$ cat config.mk
export PLATFORM = ihp-sg13g2
export DESIGN_NAME = ps2_rx_fifo
export DESIGN_NICKNAME = d
export VERILOG_FILES = /design/src/rtl/ps2_pkg.sv /design/src/rtl/ps2_line_filter.sv /design/src/rtl/ps2_rx_fifo.sv
export SDC_FILE = /design/constraint.sdc
export NUM_CORES = 1
export LEC_CHECK = 0
export BUFFER_PORTS_ARGS = -buffer_cell sg13g2_buf_2
export CORE_MARGIN = 35
export CORE_UTILIZATION = 62
export CTS_BUF_LIST = sg13g2_buf_8
export DETAILED_ROUTE_END_ITERATION = 6
export PLACE_DENSITY = 0.9
export SLEW_MARGIN = 0
export SYNTH_ARGS = -nofsm -noshare
export SYNTH_HDL_FRONTEND = slang
export SYNTH_SLANG_ARGS = --single-unit
$ cat constraint.sdc
create_clock -name clk -period 1.6 [get_ports clk]
set_clock_uncertainty 0.1 [all_clocks]
set_input_delay 0.08 -clock clk [delete_from_list [all_inputs] [get_ports clk]]
set_output_delay 0.08 -clock clk [all_outputs]
set_load 0.02 [all_outputs]
$ cat src/rtl/ps2_pkg.sv
// Shared types and constants for the PS/2 receive path: frame states,
// prefix byte values and the layout of one decoded FIFO entry.
package ps2_pkg;

    typedef enum logic [1:0] {
        IDLE,
        DATA,
        PARITY,
        STOP
    } frame_state_t;

    localparam logic [7:0] PS2_EXT_CODE = 8'hE0;
    localparam logic [7:0] PS2_BRK_CODE = 8'hF0;

    typedef struct packed {
        logic       ext;
        logic       brk;
        logic [7:0] code;
    } key_entry_t;

endpackage

$ cat src/rtl/ps2_line_filter.sv
// Two-flop synchroniser followed by a stable-sample filter for one PS/2 line.
// The filtered output only follows the input after DEBOUNCE_CYCLES agreeing samples.
module ps2_line_filter #(
    parameter int DEBOUNCE_CYCLES = 20
) (
    input  logic clk,
    input  logic resetn,
    input  logic din,
    output logic dout
);

    localparam int CW = $clog2(DEBOUNCE_CYCLES + 1);

    logic          sync_p0;
    logic          sync_p1;
    logic [CW-1:0] stable_cnt;

    always_ff @(posedge clk) begin
        if (!resetn) begin
            sync_p0    <= 1'b1;
            sync_p1    <= 1'b1;
            dout       <= 1'b1;
            stable_cnt <= '0;
        end else begin
            sync_p0 <= din;
            sync_p1 <= sync_p0;
            // Any sample that agrees with the current output restarts the count.
            if (sync_p1 == dout) begin
                stable_cnt <= '0;
            end else if (stable_cnt == CW'(DEBOUNCE_CYCLES - 1)) begin
                dout       <= sync_p1;
                stable_cnt <= '0;
            end else begin
                stable_cnt <= stable_cnt + 1'b1;
            end
        end
    end

endmodule

$ cat src/rtl/ps2_rx_fifo.sv
// PS/2 keyboard receiver: filtered lines, frame FSM with timeout, E0/F0 prefix
// decoding and a keycode FIFO. Define PS2_PARITY_CHECK_EN to enable odd-parity rejection.
module ps2_rx_fifo
    import ps2_pkg::*;
#(
    parameter int DEBOUNCE_CYCLES = 20,
    parameter int TIMEOUT_CYCLES  = 100000,
    parameter int FIFO_DEPTH      = 8
) (
    input  logic                          clk,
    input  logic                          resetn,
    input  logic                          kclk,
    input  logic                          kdata,
    output logic [15:0]                   keycode,
    output logic                          key_release,
    output logic                          keycode_valid,
    input  logic                          keycode_ready,
    output logic [$clog2(FIFO_DEPTH):0]   fifo_level,
    output logic                          parity_err,
    output logic                          frame_err,
    output logic                          overflow
);

    localparam int AW = $clog2(FIFO_DEPTH);
    localparam int TW = $clog2(TIMEOUT_CYCLES + 1);

    logic kclk_f;
    logic kdata_f;

    ps2_line_filter #(.DEBOUNCE_CYCLES(DEBOUNCE_CYCLES)) u_kclk_filter (
        .clk    (clk),
        .resetn (resetn),
        .din    (kclk),
        .dout   (kclk_f)
    );

    ps2_line_filter #(.DEBOUNCE_CYCLES(DEBOUNCE_CYCLES)) u_kdata_filter (
        .clk    (clk),
        .resetn (resetn),
        .din    (kdata),
        .dout   (kdata_f)
    );

    // Stage p0: falling-edge strobe of the filtered PS/2 clock
    logic kclk_f_q;
    logic fall_p0;

    always_ff @(posedge clk) begin
        if (!resetn) begin
            kclk_f_q <= 1'b1;
            fall_p0  <= 1'b0;
        end else begin
            kclk_f_q <= kclk_f;
            fall_p0  <= kclk_f_q & ~kclk_f;
        end
    end

    frame_state_t  state;
    frame_state_t  state_nxt;
    logic [2:0]    bit_cnt;
    logic [TW-1:0] to_cnt;
    logic [7:0]    shift;
    logic          parity_fail;
    logic          timeout;
    logic          frame_bad;
    logic          parity_bad;
    logic          byte_ok;

`ifdef PS2_PARITY_CHECK_EN
    logic par_bit;
    assign parity_fail = ~(^shift ^ par_bit);
`else
    assign parity_fail = 1'b0;
`endif

    always_comb begin
        state_nxt  = state;
        timeout    = 1'b0;
        frame_bad  = 1'b0;
        parity_bad = 1'b0;
        byte_ok    = 1'b0;
        if (state != IDLE && to_cnt == TW'(TIMEOUT_CYCLES)) begin
            timeout   = 1'b1;
            state_nxt = IDLE;
        end else if (fall_p0) begin
            case (state)
                IDLE:    if (!kdata_f) state_nxt = DATA;
                DATA:    if (bit_cnt == 3'd7) state_nxt = PARITY;
                PARITY:  state_nxt = STOP;
                STOP: begin
                    state_nxt = IDLE;
                    if (!kdata_f)         frame_bad  = 1'b1;
                    else if (parity_fail) parity_bad = 1'b1;
                    else                  byte_ok    = 1'b1;
                end
                default: state_nxt = IDLE;
            endcase
        end
    end

    always_ff @(posedge clk) begin
        if (!resetn) begin
            state   <= IDLE;
            bit_cnt <= '0;
            to_cnt  <= '0;
        end else begin
            state <= state_nxt;
            if (fall_p0 || state == IDLE || timeout) to_cnt <= '0;
            else                                     to_cnt <= to_cnt + 1'b1;
            if (timeout || state != DATA)            bit_cnt <= '0;
            else if (fall_p0)                        bit_cnt <= bit_cnt + 1'b1;
        end
    end

    always_ff @(posedge clk) begin
        if (timeout)                       shift <= '0;
        else if (fall_p0 && state == DATA) shift <= {kdata_f, shift[7:1]};
`ifdef PS2_PARITY_CHECK_EN
        if (fall_p0 && state == PARITY)    par_bit <= kdata_f;
`endif
    end

    // Stage p1: completed byte and registered error pulses
    logic       vld_p1;
    logic [7:0] byte_p1;

    always_ff @(posedge clk) begin
        if (!resetn) begin
            vld_p1     <= 1'b0;
            parity_err <= 1'b0;
            frame_err  <= 1'b0;
        end else begin
            vld_p1     <= byte_ok;
            parity_err <= parity_bad;
            frame_err  <= frame_bad | timeout;
        end
    end

    always_ff @(posedge clk) begin
        if (byte_ok) byte_p1 <= shift;
    end

    // Stage p2: prefix decode and FIFO write
    logic       ext;
    logic       brk;
    logic       push;
    key_entry_t entry_in;

    always_comb begin
        entry_in = '{ext: ext, brk: brk, code: byte_p1};
        push     = vld_p1 && byte_p1 != PS2_EXT_CODE && byte_p1 != PS2_BRK_CODE;
    end

    always_ff @(posedge clk) begin
        if (!resetn) begin
            ext <= 1'b0;
            brk <= 1'b0;
        end else if (parity_bad || frame_bad || timeout) begin
            ext <= 1'b0;
            brk <= 1'b0;
        end else if (vld_p1) begin
            if (byte_p1 == PS2_EXT_CODE) begin
                ext <= 1'b1;
            end else if (byte_p1 == PS2_BRK_CODE) begin
                brk <= 1'b1;
            end else begin
                ext <= 1'b0;
                brk <= 1'b0;
            end
        end
    end

    key_entry_t    mem [FIFO_DEPTH];
    logic [AW-1:0] wr_ptr;
    logic [AW-1:0] rd_ptr;
    logic [AW:0]   count;
    logic          full;
    logic          pop;
    logic          wr_en;
    key_entry_t    head;

    assign full          = (count == (AW+1)'(FIFO_DEPTH));
    assign keycode_valid = (count != '0);
    assign pop           = keycode_valid & keycode_ready;
    // A pop in the same cycle frees the slot the push needs.
    assign wr_en         = push & (~full | pop);
    assign head          = mem[rd_ptr];
    assign keycode       = keycode_valid ? {(head.ext ? PS2_EXT_CODE : 8'h00), head.code} : 16'h0000;
    assign key_release   = keycode_valid & head.brk;
    assign fifo_level    = count;

    always_ff @(posedge clk) begin
        if (!resetn) begin
            wr_ptr   <= '0;
            rd_ptr   <= '0;
            count    <= '0;
            overflow <= 1'b0;
        end else begin
            overflow <= push & full & ~pop;
            if (wr_en) wr_ptr <= wr_ptr + 1'b1;
            if (pop)   rd_ptr <= rd_ptr + 1'b1;
            case ({wr_en, pop})
                2'b10:   count <= count + 1'b1;
                2'b01:   count <= count - 1'b1;
                default: count <= count;
            endcase
        end
    end

    always_ff @(posedge clk) begin
        if (wr_en) mem[wr_ptr] <= entry_in;
    end

endmodule

== Word-level counts from Yosys, hierarchy flattened ==
Memories as Yosys holds them, arrays and structs flattened. A register that Yosys moved wholly into a read port is not among the register bits.
Index checks and enable logic that the tools add are counted.

* Mux-type cells: 22
* Reductions and logical operators: 23
* Add/subtract/negate cells: 8
* Equality and inequality tests: 20
* Bitwise gates (word level): 15

{| class="wikitable"
|+ Operators by type and width
! cell !! number
|-
| 17-bit by 1-bit adder with 17-bit output (second input constant) || 1
|-
| 17-bit equality test (second input constant) || 1
|-
| 8-bit equality test (second input constant) || 2
|-
| 16-bit 2-to-1 mux || 1
|-
| 8-bit != test (second input constant) || 2
|-
| 1-bit 2-to-1 mux || 14
|-
| 5-bit by 1-bit adder with 5-bit output (second input constant) || 2
|-
| 5-bit equality test (second input constant) || 2
|-
| 3-bit by 1-bit adder with 3-bit output (second input constant) || 3
|-
| 8-bit 2-to-1 mux || 1
|-
| 2-bit case mux with 4 select lines || 1
|-
| 4-bit case mux with 2 select lines || 1
|-
| 2-bit AND reduction || 4
|-
| 2-bit OR reduction || 4
|-
| 1-bit inverter || 7
|-
| 1-bit bitwise AND || 6
|-
| 2-bit equality test (second input constant) || 3
|-
| 3-bit 2-to-1 mux || 2
|-
| 2-bit != test (second input constant) || 3
|-
| 3-bit OR reduction || 2
|-
| 4-bit by 1-bit adder with 4-bit output (second input constant) || 1
|-
| 2-bit by 1-bit equality test with 1-bit output (second input constant) || 2
|-
| 4-bit equality test (second input constant) || 1
|-
| 1-bit logical AND || 4
|-
| other kinds (11) || 18
|}

* Memories: 1
* Word-level logic and storage cells: 112
* RAM bits: 80
* Output and inout bits: 25
* Input bits: 5
* Flip-flop bits (word level): 71

{| class="wikitable"
|+ Memories
! memory !! depth !! width !! read ports !! clocked after memory_dff !! write ports !! line !! text
|-
| mem || 8 || 10 || 1 || 1 || 1 || ps2_rx_fifo.sv:173 || <nowiki>key_entry_t mem [FIFO_DEPTH];</nowiki>
|}

== Longest topological paths before layout ==
Gate-level depths: netlist (run 1).

* Word-level depth: 6
* Gate-level depth with buffers: 9
* Gate-level depth less buffers: 5

== By module ==
A second synthesis (run 1) with hierarchy kept.

* Cell total of the unflattened synthesis: 596
* Area, all modules: 13203.4 sq um

{| class="wikitable"
|+ Modules (own cells, without submodules)
! module !! cells an instance !! area each (sq um) !! seq. area each (sq um) !! times used
|-
| ps2_rx_fifo || 520 || 11788.1 || 6760.5 || 1
|-
| ps2_line_filter || 38 || 707.6 || 391.9 || 2
|}

== Worst setup path before layout (run 1) ==
OpenSTA, ideal clock, no wires.

* Path kind: reg2reg
* From: register byte_p1[6]
* To: memory mem[3][4] in the netlist's numbering
* Buffers on the path: 4
* Arrival: 1.071 ns
* Library setup time: 0.122 ns
* Data required time: 1.378 ns
* Stages on the path, launching flop included: 10
* Slack: 0.306 ns
* Period minus slack after synthesis: 1.294 ns
* Cell sequence: dfrbpq_1 > buf_16 > nor2b_1 > nand4_1 > buf_4 > and2_2 > buf_8 > nand3b_1 > buf_8 > mux2_1

* Longest elaborated chain between the ends: 6
* Elaborated cells between the ends (all ways): 7
* Classes of those cells: 2 x eq/ne; 2 x mux; 1 x bitwise; 2 x reduce/logical

{| class="wikitable"
|+ Ends and longest elaborated chain
! element !! line !! text
|-
| start: declaration || ps2_rx_fifo.sv:125 || <nowiki>logic [7:0] byte_p1;</nowiki>
|-
| start signal: assignment || ps2_rx_fifo.sv:140 || <nowiki>if (byte_ok) byte_p1 <= shift;</nowiki>
|-
| 8-bit != test || ps2_rx_fifo.sv:151 || <nowiki>push = vld_p1 && byte_p1 != PS2_EXT_CODE && byte_p1 != PS2_BRK_CODE;</nowiki>
|-
| 1-bit logical AND || ps2_rx_fifo.sv:151 ||
|-
| 1-bit logical AND (*) || ps2_rx_fifo.sv:151 ||
|-
| 1-bit bitwise AND (*) || ps2_rx_fifo.sv:186 || <nowiki>assign wr_en = push & (~full | pop);</nowiki>
|-
| 1-bit 2-to-1 mux (*) || ps2_rx_fifo.sv:211 || <nowiki>if (wr_en) mem[wr_ptr] <= entry_in;</nowiki>
|-
| 1-bit 2-to-1 mux (not written as such) (*) || ps2_rx_fifo.sv:211 ||
|-
| end: declaration || ps2_rx_fifo.sv:173 ||
|}

Mark *: on every way between the ends. The rest lies on a longest branch, timed or not.

== Worst setup path after layout (run 1) ==
* From: register count[0] (netlist: fifo_level[0])
* To: output port keycode[5]

* Longest elaborated chain between the ends: 2

{| class="wikitable"
|+ Ends and longest elaborated chain
! element !! line !! text
|-
| start: declaration || ps2_rx_fifo.sv:176 || <nowiki>logic [AW:0] count;</nowiki>
|-
| start signal: assignment || ps2_rx_fifo.sv:203 || <nowiki>2'b10: count <= count + 1'b1;</nowiki>
|-
| start signal: assignment || ps2_rx_fifo.sv:204 || <nowiki>2'b01: count <= count - 1'b1;</nowiki>
|-
| start signal: assignment || ps2_rx_fifo.sv:205 || <nowiki>default: count <= count;</nowiki>
|-
| 4-bit nonzero test || ps2_rx_fifo.sv:183 || <nowiki>assign keycode_valid = (count != '0);</nowiki>
|-
| 16-bit 2-to-1 mux || ps2_rx_fifo.sv:188 || <nowiki>assign keycode = keycode_valid ? {(head.ext ? PS2_EXT_CODE : 8'h00), head.code} : 16'h0000;</nowiki>
|-
| end: declaration || ps2_rx_fifo.sv:14 || <nowiki>output logic [15:0] keycode,</nowiki>
|}

Every way passes these cells.

==> impl_metrics.csv, run 1 <==
group,metric,value,unit
outcome,status,"finished with violations",
outcome,violations,"fanout limit",
timing,holdWs,0.156,ns
worst_setup_path,reg2reg_depth,6,
worst_setup_path,end_kind,"output port",
synthesis,syn_inst,593,
cells_and_area,final_area,15600,µm²
timing,rsz0062_at_grt,"false",
cts,clk_latency,0.30,ns
synthesis,synth_area_per_cell,22.6,µm²
routing,num_vias,4734,
routing,ant_nets,0,
timing,period_share,92.0,%
timing,worstMarginPinSlew,0.343,ns
job,cap_violations,0,
timing,maxSlewViolCount,0,
timing,drv_fanout,1,
cells_and_area,regArea,7550,µm²
cts,cts_root_buf,"buf_8",
die,die_w,217,µm
global_routing,grt_usage,5.75,%
die,core,21100,µm²
cells_and_area,synthToLayoutAreaGrowth,16.8,%
min_path,hp-class,"register to register",
routing,first_pass_iters,4,
power,finalPower,9.10,mW
worst_setup_path,r2r_slack,0.15,ns
placement,placed_area,14400,µm²
synthesis,synth_seq_cells,154,
die,io_pins,30,
cts,clock_path_buffers,3,
synthesis,synthFlopType,"dfrbpq_1",
cells_and_area,multi_input_area,4970,µm²
synthesis,synth_largest_area_cell,"dfrbpq_1",
timing,setup_violations,0,
synthesis,ys_types,33,
global_routing,grt-ovfl-total,0,
cts,clk_pin_slew,0.02,ns
timing,finalSetupTns,0,ns
power,pwr_density_cell,582,nW/µm²
timing,min_period,1.47,ns
synthesis,yosysTopAreaCellShare,56.3,%
routing,via_per_inst,5.79,
synthesis,muxShareOfSynthArea,19.1,%
die,die_h,217,µm
synthesis,seq_area_frac_synth,56.3,%
synthesis,synth_comb_area_leader,"multiplexers",
worst_setup_path,worst-path-max-fanout,8,
routing,metal4_length,704,µm
die,tap_cells,0,
die,rows,38,
placement,post-dp-hpwl,15000,µm
cts,cts_setup_buffers,0,
synthesis,yosys_warnings,1,
global_routing,grt_max_degree,17,
die,start_util,63.5,%
routing,drt-initial-drc-count,253,
cells_and_area,utilization,74.1,%
power,ir_drop,7580,µV
synthesis,synthSimpleGateAreaFrac,12.4,%
cts,numClockSinks,154,
cells_and_area,layout.nets,818,
cells_and_area,diodes,0,
placement,finalWeightedCongestion,0.488,
synthesis,synthTopCellsByArea,"dfrbpq_1 56%, mux2_1 13%, mux4_1 5.7%",
power,p_leak,457,nW
global_routing,grt_pass1_vias,4972,
routing,drc,0,
cells_and_area,n_fill_cell,794,
cts,numCtsBuffers,49,
cts,cts_tree,"done",
die,die-area,47100,µm²
timing,maxSlewHeadroom,86.3,%
synthesis,synth-compound-area-share,2.00,%
routing,wirelength,20300,µm
cts,cts_htree_levels,5,
routing,wl_per_cell,24.9,µm
routing,routedLengthmetal2,11800,µm
routing,wl_metal3,7770,µm
global_routing,antenna_found_initial,0,
cells_and_area,layout-drive-gt1-share,12.0,%
placement,portBuffers,23,
timing,final_hold_viol_count,0,
worst_setup_path,crit_type,"register to output port",
timing,clock.fmax,679,MHz
worst_setup_path,start_kind,"register",
worst_setup_path,cp.arrival,1.29,ns
synthesis,synth-xor-area-share,3.58,%
min_path,hold-path-cell-count,2,
synthesis,netlist_area,13400,µm²
global_routing,grt_pass1_wl,32700,µm
worst_setup_path,crit_required,1.42,ns
-- final timing paths --
kind / startpoint / to
min reg2reg: kclk_f_q$_SDFF_PN1_ / fall_p0$_SDFF_PN0_
min: kclk_f_q$_SDFF_PN1_ / fall_p0$_SDFF_PN0_
max: fifo_level[0]$_SDFFE_PN0P_ / keycode[5]
max reg2reg: fifo_level[3]$_SDFFE_PN0P_ / mem[2][3]$_DFFE_PP_
-- area by class of cell --
type	count	area share, %
inverters	14	0.487
clock buffers	49	7.39
tie cells	160	7.43
flip-flops and latches	154	48.3
clock inverters	6	0.209
repair buffers	69	4.44
multi-input cells	365	31.8
-- logic make-up (layout without fill, tap and decap cells) --
logic type	Yosys count	in the layout
xor gates and xnor gates	33	33
and+or+nand+nor	184	184
AOI/OAI and AO/OA	29	29
DFF	154	154
buffers and inverters	72	138
muxes	119	119
other	2	160
-- metal layers --
layer / global-route usage [%] / share of wire (%)
Metal2: 15.4 / 58
Metal3: 8.24 / 38
Metal4: 0.0906 / 3.5
Metal5: 0 / 0.24
-- cell usage after synthesis, types with 14 or more instances --
| cell | number |
|---|---|
| buf_8 | 15 |
| dfrbpq_1 | 154 |
| xor2_1 | 18 |
| nand3_1 | 18 |
| buf_1 | 24 |
| nand2_1 | 32 |
| nor2_1 | 48 |
| a21oi_1 | 18 |
| xnor2_1 | 15 |
| mux2_1 | 99 |
| nand2b_1 | 20 |
| and2_1 | 16 |
| mux4_1 | 20 |
| inv_1 | 14 |
-- repair_timing --
action / in CTS / in global routing
hold endpoints to repair: 18 / 0
hold buffers: 4 / 0
endpoints found under the setup margin: 3 / 8
cloned: 0 / 0
gates resized for setup: 1 / 2
-- registers in the layout, summed over array words and instances (netlist names), 2 cells and up, named ones only --
signal / count
u_kclk_filter.stable_cnt: 5
bit_cnt: 3
state: 2
mem: 80
fifo_level: 4
u_kdata_filter.stable_cnt: 5
wr_ptr: 3
rd_ptr: 3
to_cnt: 17
byte_p1: 8
shift: 8
-- critical path: stages, from the launching register on --
cell and delay (ns):
dfrbpq_1 0.18, buf_1 0.15, nor4_2 0.19, buf_2 0.15, buf_2 0.15, a21oi_1 0.06, buf_2 0.11
-- where the power goes --
part	internal [mW]	switching (mW)
clock network	2.25	1.15
registers	5.25	0.0327
logic	0.179	0.235
-- layout by cell type (no fill, tap or decap), types with 18 or more instances in the layout --
master and n:
a21oi_1 18, buf_1 27, buf_2 30, buf_8 54, dfrbpq_1 153, inv_1 20
mux2_1 99, mux4_1 20, nand2_1 32, nand2b_1 20, nand3_1 18, nor2_1 48
tiehi 154, xor2_1 18
-- per-stage QoR --
| stage | setup slack, ns | std cells |
|---|---|---|
| after floorplan | 0.306 | 751 |
| after global placement | 0.192 | 758 |
| after detailed placement | 0.152 | 758 |
| after CTS | 0.0361 | 817 |
| after global routing | 0.00148 | 817 |
| final | 0.128 | 817 |
No activity file was read; power rests on OpenSTA's default activity.
==> inputs of run 2 (changes only) <==
Settings changed: CORE_MARGIN 35 to 20, CORE_UTILIZATION 62 to 60, CTS_BUF_LIST sg13g2_buf_8 to sg13g2_buf_16, PLACE_DENSITY 0.9 to 0.87, SYNTH_HIERARCHICAL set to 1.
==> run 2 against run 1 <==
The run still ends with fanout limit unresolved; fmax down 1.4%; via count rose by 3.1%; non-clock buffer count increased by 3; clock-buffer cell count unchanged; critical endpoint is now mem[4][6]$_DFFE_PP_; largest power group is now the clock network; first-iteration DRC count is 8.3% lower; hold slack better by 0.013 ns; sequential cell count unchanged; largest cell class unchanged.
==> impl_metrics.csv, run 2 <==
group,metric,value,unit
synthesis,ys_types,37,
placement,post-dp-hpwl,15300,µm
cells_and_area,synthToLayoutAreaGrowth,27.4,%
timing,finalSetupTns,0,ns
timing,final_hold_viol_count,0,
routing,drc,0,
die,core,21200,µm²
timing,drv_fanout,1,
timing,period_share,93.3,%
timing,rsz0062_at_grt,"false",
cts,clk_latency,0.29,ns
worst_setup_path,crit_chain,"nor2b_1, a22oi_1, buf_4, nand2_1, or3_1, buf_4, mux2_1",
global_routing,grt_usage,8.89,%
cts,cts_htree_levels,5,
synthesis,syn_inst,596,
routing,via_per_inst,5.88,
timing,maxSlewViolCount,0,
synthesis,synthTopCellsByArea,"dfrbpq_1 57%, mux2_1 13%, mux4_1 5.8%",
cts,cts_root_buf,"buf_16",
placement,place_inst,768,
timing,worstMarginPinSlew,0.468,ns
synthesis,yosysMostFrequentCell,"dfrbpq_1",
routing,num_vias,4881,
cells_and_area,final_cells,830,
die,io_pins,30,
global_routing,grt_max_degree,17,
timing,setup_violations,0,
global_routing,antenna_found_initial,0,
global_routing,grt-ovfl-total,0,
synthesis,synth_largest_area_cell,"dfrbpq_1",
synthesis,netlist_area,13200,µm²
cells_and_area,largest_reg_flops,80,
die,tap_cells,0,
worst_setup_path,crit_type,"register to register",
synthesis,synth_common_cells,"154 x dfrbpq_1, 92 x mux2_1, 50 x nand2_1",
cts,numCtsBuffers,49,
global_routing,grt_pass1_vias,5079,
placement,finalWeightedCongestion,0.536,
worst_setup_path,r2r-start,"fifo_level[3]$_SDFFE_PN0P_",
routing,ant_nets,0,
placement,portBuffers,23,
worst_setup_path,path_delay_family,"simple AND/OR/NAND/NOR gates",
die,die-area,35500,µm²
cts,cts_tree,"done",
placement,placement.setup.worst_slack,0.147,ns
worst_setup_path,worst-path-max-fanout,6,
power,ir_drop,7550,µV
synthesis,synth_area_per_cell,22.2,µm²
die,die_w,188,µm
worst_setup_path,worst-path-buf-inv,2,
worst_setup_path,end_kind,"register",
outcome,violations,"fanout limit",
die,die_h,188,µm
synthesis,synthFlopType,"dfrbpq_1",
worst_setup_path,crit_path_end,"mem[4][6]$_DFFE_PP_",
routing,wirelength,22900,µm
cells_and_area,layout-drive-gt1-share,11.9,%
worst_setup_path,crit_required,1.66,ns
synthesis,yosys_warnings,5,
cells_and_area,final_area,16800,µm²
cells_and_area,diodes,0,
routing,drt-initial-drc-count,232,
routing,wl_per_cell,27.5,µm
worst_setup_path,start_kind,"register",
synthesis,seq_area_frac_synth,57.1,%
timing,min_period,1.49,ns
routing,first_pass_iters,4,
cells_and_area,final_cell_mix,"154 x tiehi, 153 x dfrbpq_1, 92 x mux2_1",
timing,holdWs,0.169,ns
cells_and_area,largest_register,"mem",
synthesis,yosysTopAreaCellShare,57.1,%
global_routing,grt_pass1_wl,36200,µm
worst_setup_path,crit_path_top_delay_cell,"dfrbpq_1",
outcome,status,"finished with violations",
synthesis,synth_seq_cells,154,
power,p_leak,422,nW
die,start_util,62.2,%
placement,placed_area,14500,µm²
timing,clock.fmax,670,MHz
cts,clock_path_buffers,3,
worst_setup_path,cp.arrival,1.55,ns
die,rows,38,
timing,setup_ws,0.107,ns
cells_and_area,final_common_cell,"tiehi",
worst_setup_path,cpMostUsedCell,"buf_4",
cells_and_area,utilization,79.2,%
worst_setup_path,r2r_slack,0.11,ns
cts,numClockSinks,154,
job,cap_violations,0,
power,finalPower,11.9,mW
cts,clk_pin_slew,0.02,ns
power,pwr_density_cell,710,nW/µm²
cells_and_area,layout.nets,831,
cells_and_area,reg_top3,"mem (80), to_cnt (17)",
worst_setup_path,critPathMaxStageDelay,0.24,ns
worst_setup_path,reg2reg_depth,7,
worst_setup_path,startpoint,"fifo_level[3]$_SDFFE_PN0P_",
timing,maxSlewHeadroom,81.3,%
worst_setup_path,r2r_end,"mem[4][6]$_DFFE_PP_",
min_path,hp-class,"register to register",
worst_setup_path,crit_cells,7,
-- run 2: cell count changes after synthesis, moves of 5 or more --
| cell | before | now |
|---|---|---|
| and2_1 | 16 | 5 |
| nor2_1 | 48 | 39 |
| buf_8 | 15 | 5 |
| or3_1 | 0 | 5 |
| nand2_1 | 32 | 50 |
| a21oi_1 | 18 | 29 |
| mux2_1 | 99 | 92 |
| nor2b_1 | 8 | 3 |
| nand2b_1 | 20 | 29 |
| nand4_1 | 13 | 7 |
-- run 2: how the worst min path moves through the flow --
stage,slack [ns],cells past startpoint,end,start
after floorplan,0.05,1,u_kclk_filter/sync_p0$_SDFF_PN1_,resetn
after global placement,0.14,2,u_kdata_filter/sync_p0$_SDFF_PN1_,kdata
after detailed placement,0.14,2,u_kdata_filter/sync_p0$_SDFF_PN1_,kdata
after CTS,0.17,1,u_kdata_filter/sync_p1$_SDFF_PN1_,u_kdata_filter/sync_p0$_SDFF_PN1_
after global routing,0.19,1,u_kdata_filter/sync_p1$_SDFF_PN1_,u_kdata_filter/sync_p0$_SDFF_PN1_
final,0.17,1,u_kdata_filter/sync_p1$_SDFF_PN1_,u_kdata_filter/sync_p0$_SDFF_PN1_
-- run 2: final cells by class --
| cell class | count | area [µm²] |
|---|---|---|
| clock buffer | 49 | 2220 |
| clock inverter | 6 | 32.7 |
| fill | 734 | 4410 |
| inverter | 11 | 59.9 |
| multi-input combinational | 378 | 5050 |
| sequential | 154 | 7550 |
| tie | 160 | 1160 |
| timing repair buffer | 72 | 755 |
-- run 2: kinds of logic after synthesis --
kind of cell	synth area share, %
mux	18.4
buf+inv	4.41
simple gates	13.2
other cells	0.220
flops	57.1
xor+xnor	3.52
compound gates	3.06
-- run 2: repair_timing --
action	in CTS	in global routing
pin swaps	0	1
resized for setup	1	1
setup endpoints to repair	8	17
hold endpoints to repair	9	0
hold buffers	6	0
setup buffers	0	1
-- run 2: where the power goes --
part	switching [mW]	internal [mW]
Combinational	0.336	0.250
Clock	1.56	4.44
Sequential	0.0641	5.29
-- run 2: metal layers --
metal,track usage (%),share of wire [%],wire length (µm)
Metal2,24.1,57,12900
Metal3,12.4,40,9100
Metal4,0.501,3.6,819
Metal5,0,0,0
==> inputs of run 3 (changes only) <==
Settings changed: CTS_BUF_LIST sg13g2_buf_16 to unset, SLEW_MARGIN 0 to 20.
==> run 3 against run 2 <==
The run still ends with fanout limit unresolved; hold slack lost 0.014 ns; clock-buffer cell count unchanged; first-iteration DRC count is 23% higher; global-route usage decreased by 0.66 points; fmax shrank 2.0%; sequential share of layout area rose by 1.9 points; cell count did not move; largest cell class unchanged; wire length shrank 7.2%; design area fell by 4.1%; die area stayed put; critical endpoint is now mem[5][8]$_DFFE_PP_.
==> impl_metrics.csv, run 3 (synthesis gave the netlist of run 2 again) <==
group,metric,value,unit
cts,cts_root_buf,"buf_8",
cells_and_area,final_area,16100,µm²
worst_setup_path,crit_type,"register to register",
timing,rsz0062_at_grt,"false",
power,finalPower,10.2,mW
cells_and_area,diodes,0,
timing,min_period,1.52,ns
routing,routedLengthmetal2,11900,µm
cells_and_area,final_cells,830,
job,cap_violations,0,
die,die_w,188,µm
cts,numClockSinks,154,
cts,numCtsBuffers,49,
outcome,violations,"fanout limit",
timing,drv_fanout,1,
global_routing,grt_max_degree,17,
timing,setup_violations,0,
global_routing,antenna_found_initial,0,
timing,maxSlewHeadroom,80.4,%
cells_and_area,final_common_cell,"tiehi",
cells_and_area,layout-drive-gt1-share,12.4,%
routing,wl_metal3,8710,µm
placement,place_inst,768,
cts,clk_latency,0.37,ns
timing,finalSetupTns,0,ns
cells_and_area,largest_reg_flops,80,
power,pwr_density_cell,633,nW/µm²
global_routing,grt_pass1_vias,4999,
global_routing,grt_usage,8.23,%
placement,portBuffers,23,
timing,worstMarginPinSlew,0.492,ns
die,start_util,62.2,%
die,io_pins,30,
routing,wirelength,21200,µm
min_path,hold-path-cell-count,3,
global_routing,grt_pass1_wl,33900,µm
worst_setup_path,crit_chain,"nor2b_1, a22oi_1, buf_4, nand2_1, or3_1, buf_8, mux2_1",
worst_setup_path,reg2reg_depth,7,
cells_and_area,final_cell_mix,"154 x tiehi, 153 x dfrbpq_1, 92 x mux2_1",
die,die_h,188,µm
routing,drt-initial-drc-count,286,
power,ir_drop,4440,µV
outcome,status,"finished with violations",
worst_setup_path,start_kind,"register",
routing,drc,0,
worst_setup_path,cp.arrival,1.67,ns
worst_setup_path,crit_required,1.74,ns
min_path,hp-class,"input pin to register",
placement,placed_area,14500,µm²
routing,ant_nets,0,
placement,post-dp-hpwl,15300,µm
timing,period_share,95.2,%
timing,clock.fmax,656,MHz
cells_and_area,largest_register,"mem",
timing,maxSlewViolCount,0,
cells_and_area,n_fill_cell,808,
cts,clock_path_buffers,3,
cts,cts_tree,"done",
die,tap_cells,0,
placement,finalWeightedCongestion,0.536,
power,p_leak,438,nW
routing,num_vias,4761,
routing,via_per_inst,5.74,
die,core,21200,µm²
die,rows,38,
worst_setup_path,critPathMaxStageDelay,0.24,ns
routing,wl_per_cell,25.6,µm
cells_and_area,reg_top3,"mem (80), to_cnt (17)",
worst_setup_path,end_kind,"register",
cells_and_area,layout.nets,831,
routing,first_pass_iters,4,
die,die-area,35500,µm²
worst_setup_path,worst-path-max-fanout,6,
cells_and_area,synthToLayoutAreaGrowth,22.2,%
routing,metal4_length,611,µm
global_routing,grt-ovfl-total,0,
cts,clk_pin_slew,0.03,ns
worst_setup_path,crit_path_top_delay_cell,"dfrbpq_1",
cts,cts_htree_levels,5,
timing,final_hold_viol_count,0,
==> run 3: layout make-up <==
| cell class | instances | area, µm² | area share (%) |
|---|---|---|---|
| timing repair buffer | 72 | 778 | 4.82 |
| clock buffer | 49 | 1500 | 9.32 |
| clock inverter | 6 | 32.7 | 0.202 |
| sequential | 154 | 7550 | 46.8 |
| inverter | 11 | 59.9 | 0.371 |
| tie | 160 | 1160 | 7.19 |
| multi-input combinational | 378 | 5060 | 31.3 |
==> run 3: power by group <==
| part | switching, mW | internal [mW] |
|---|---|---|
| clock network | 1.30 | 2.97 |
| logic | 0.336 | 0.258 |
| registers | 0.0670 | 5.29 |
==> run 3: layer usage <==
layer	track usage (%)	part of all wire [%]	vias to the layer above
Metal1	-	-	2503
Metal2	22.0	56	2151
Metal3	11.8	41	107
Metal4	0.301	2.9	0
Metal5	0	0	-
==> run 3: final timing paths <==
kind,startpoint,end,slack [ns]
min reg2reg,u_kdata_filter/sync_p0$_SDFF_PN1_,u_kdata_filter/sync_p1$_SDFF_PN1_,0.17
max,fifo_level[3]$_SDFFE_PN0P_,mem[5][8]$_DFFE_PP_,0.08
max reg2reg,fifo_level[3]$_SDFFE_PN0P_,mem[5][8]$_DFFE_PP_,0.08
min,resetn,u_kclk_filter/sync_p1$_SDFF_PN1_,0.16
==> run 3: per-stage QoR <==
step                      utilization [%]  worst slack (ns)  hold WS, ns
after floorplan                         -             0.312       0.0533
after global placement               68.1             0.220        0.142
after detailed placement             68.1             0.147        0.144
after CTS                            75.8           0.00548        0.134
after global routing                 76.0            0.0160        0.146
final                                76.0            0.0762        0.155
==> run 3: repair_timing <==
action / in CTS / in global routing
pin swaps: 0 / 1
hold buffers: 6 / 0
setup endpoints to repair: 9 / 20
setup buffers: 0 / 1
gates resized for setup: 1 / 7
hold endpoints to repair: 16 / 0
==> run 3: worst max-delay path: cells and delay by family, from the launching register on <==
family          cells  cell delay (ns)
compound gates      1             0.12
simple gates        3             0.51
buf+inv             2             0.25
mux                 1             0.17
flops               1             0.24
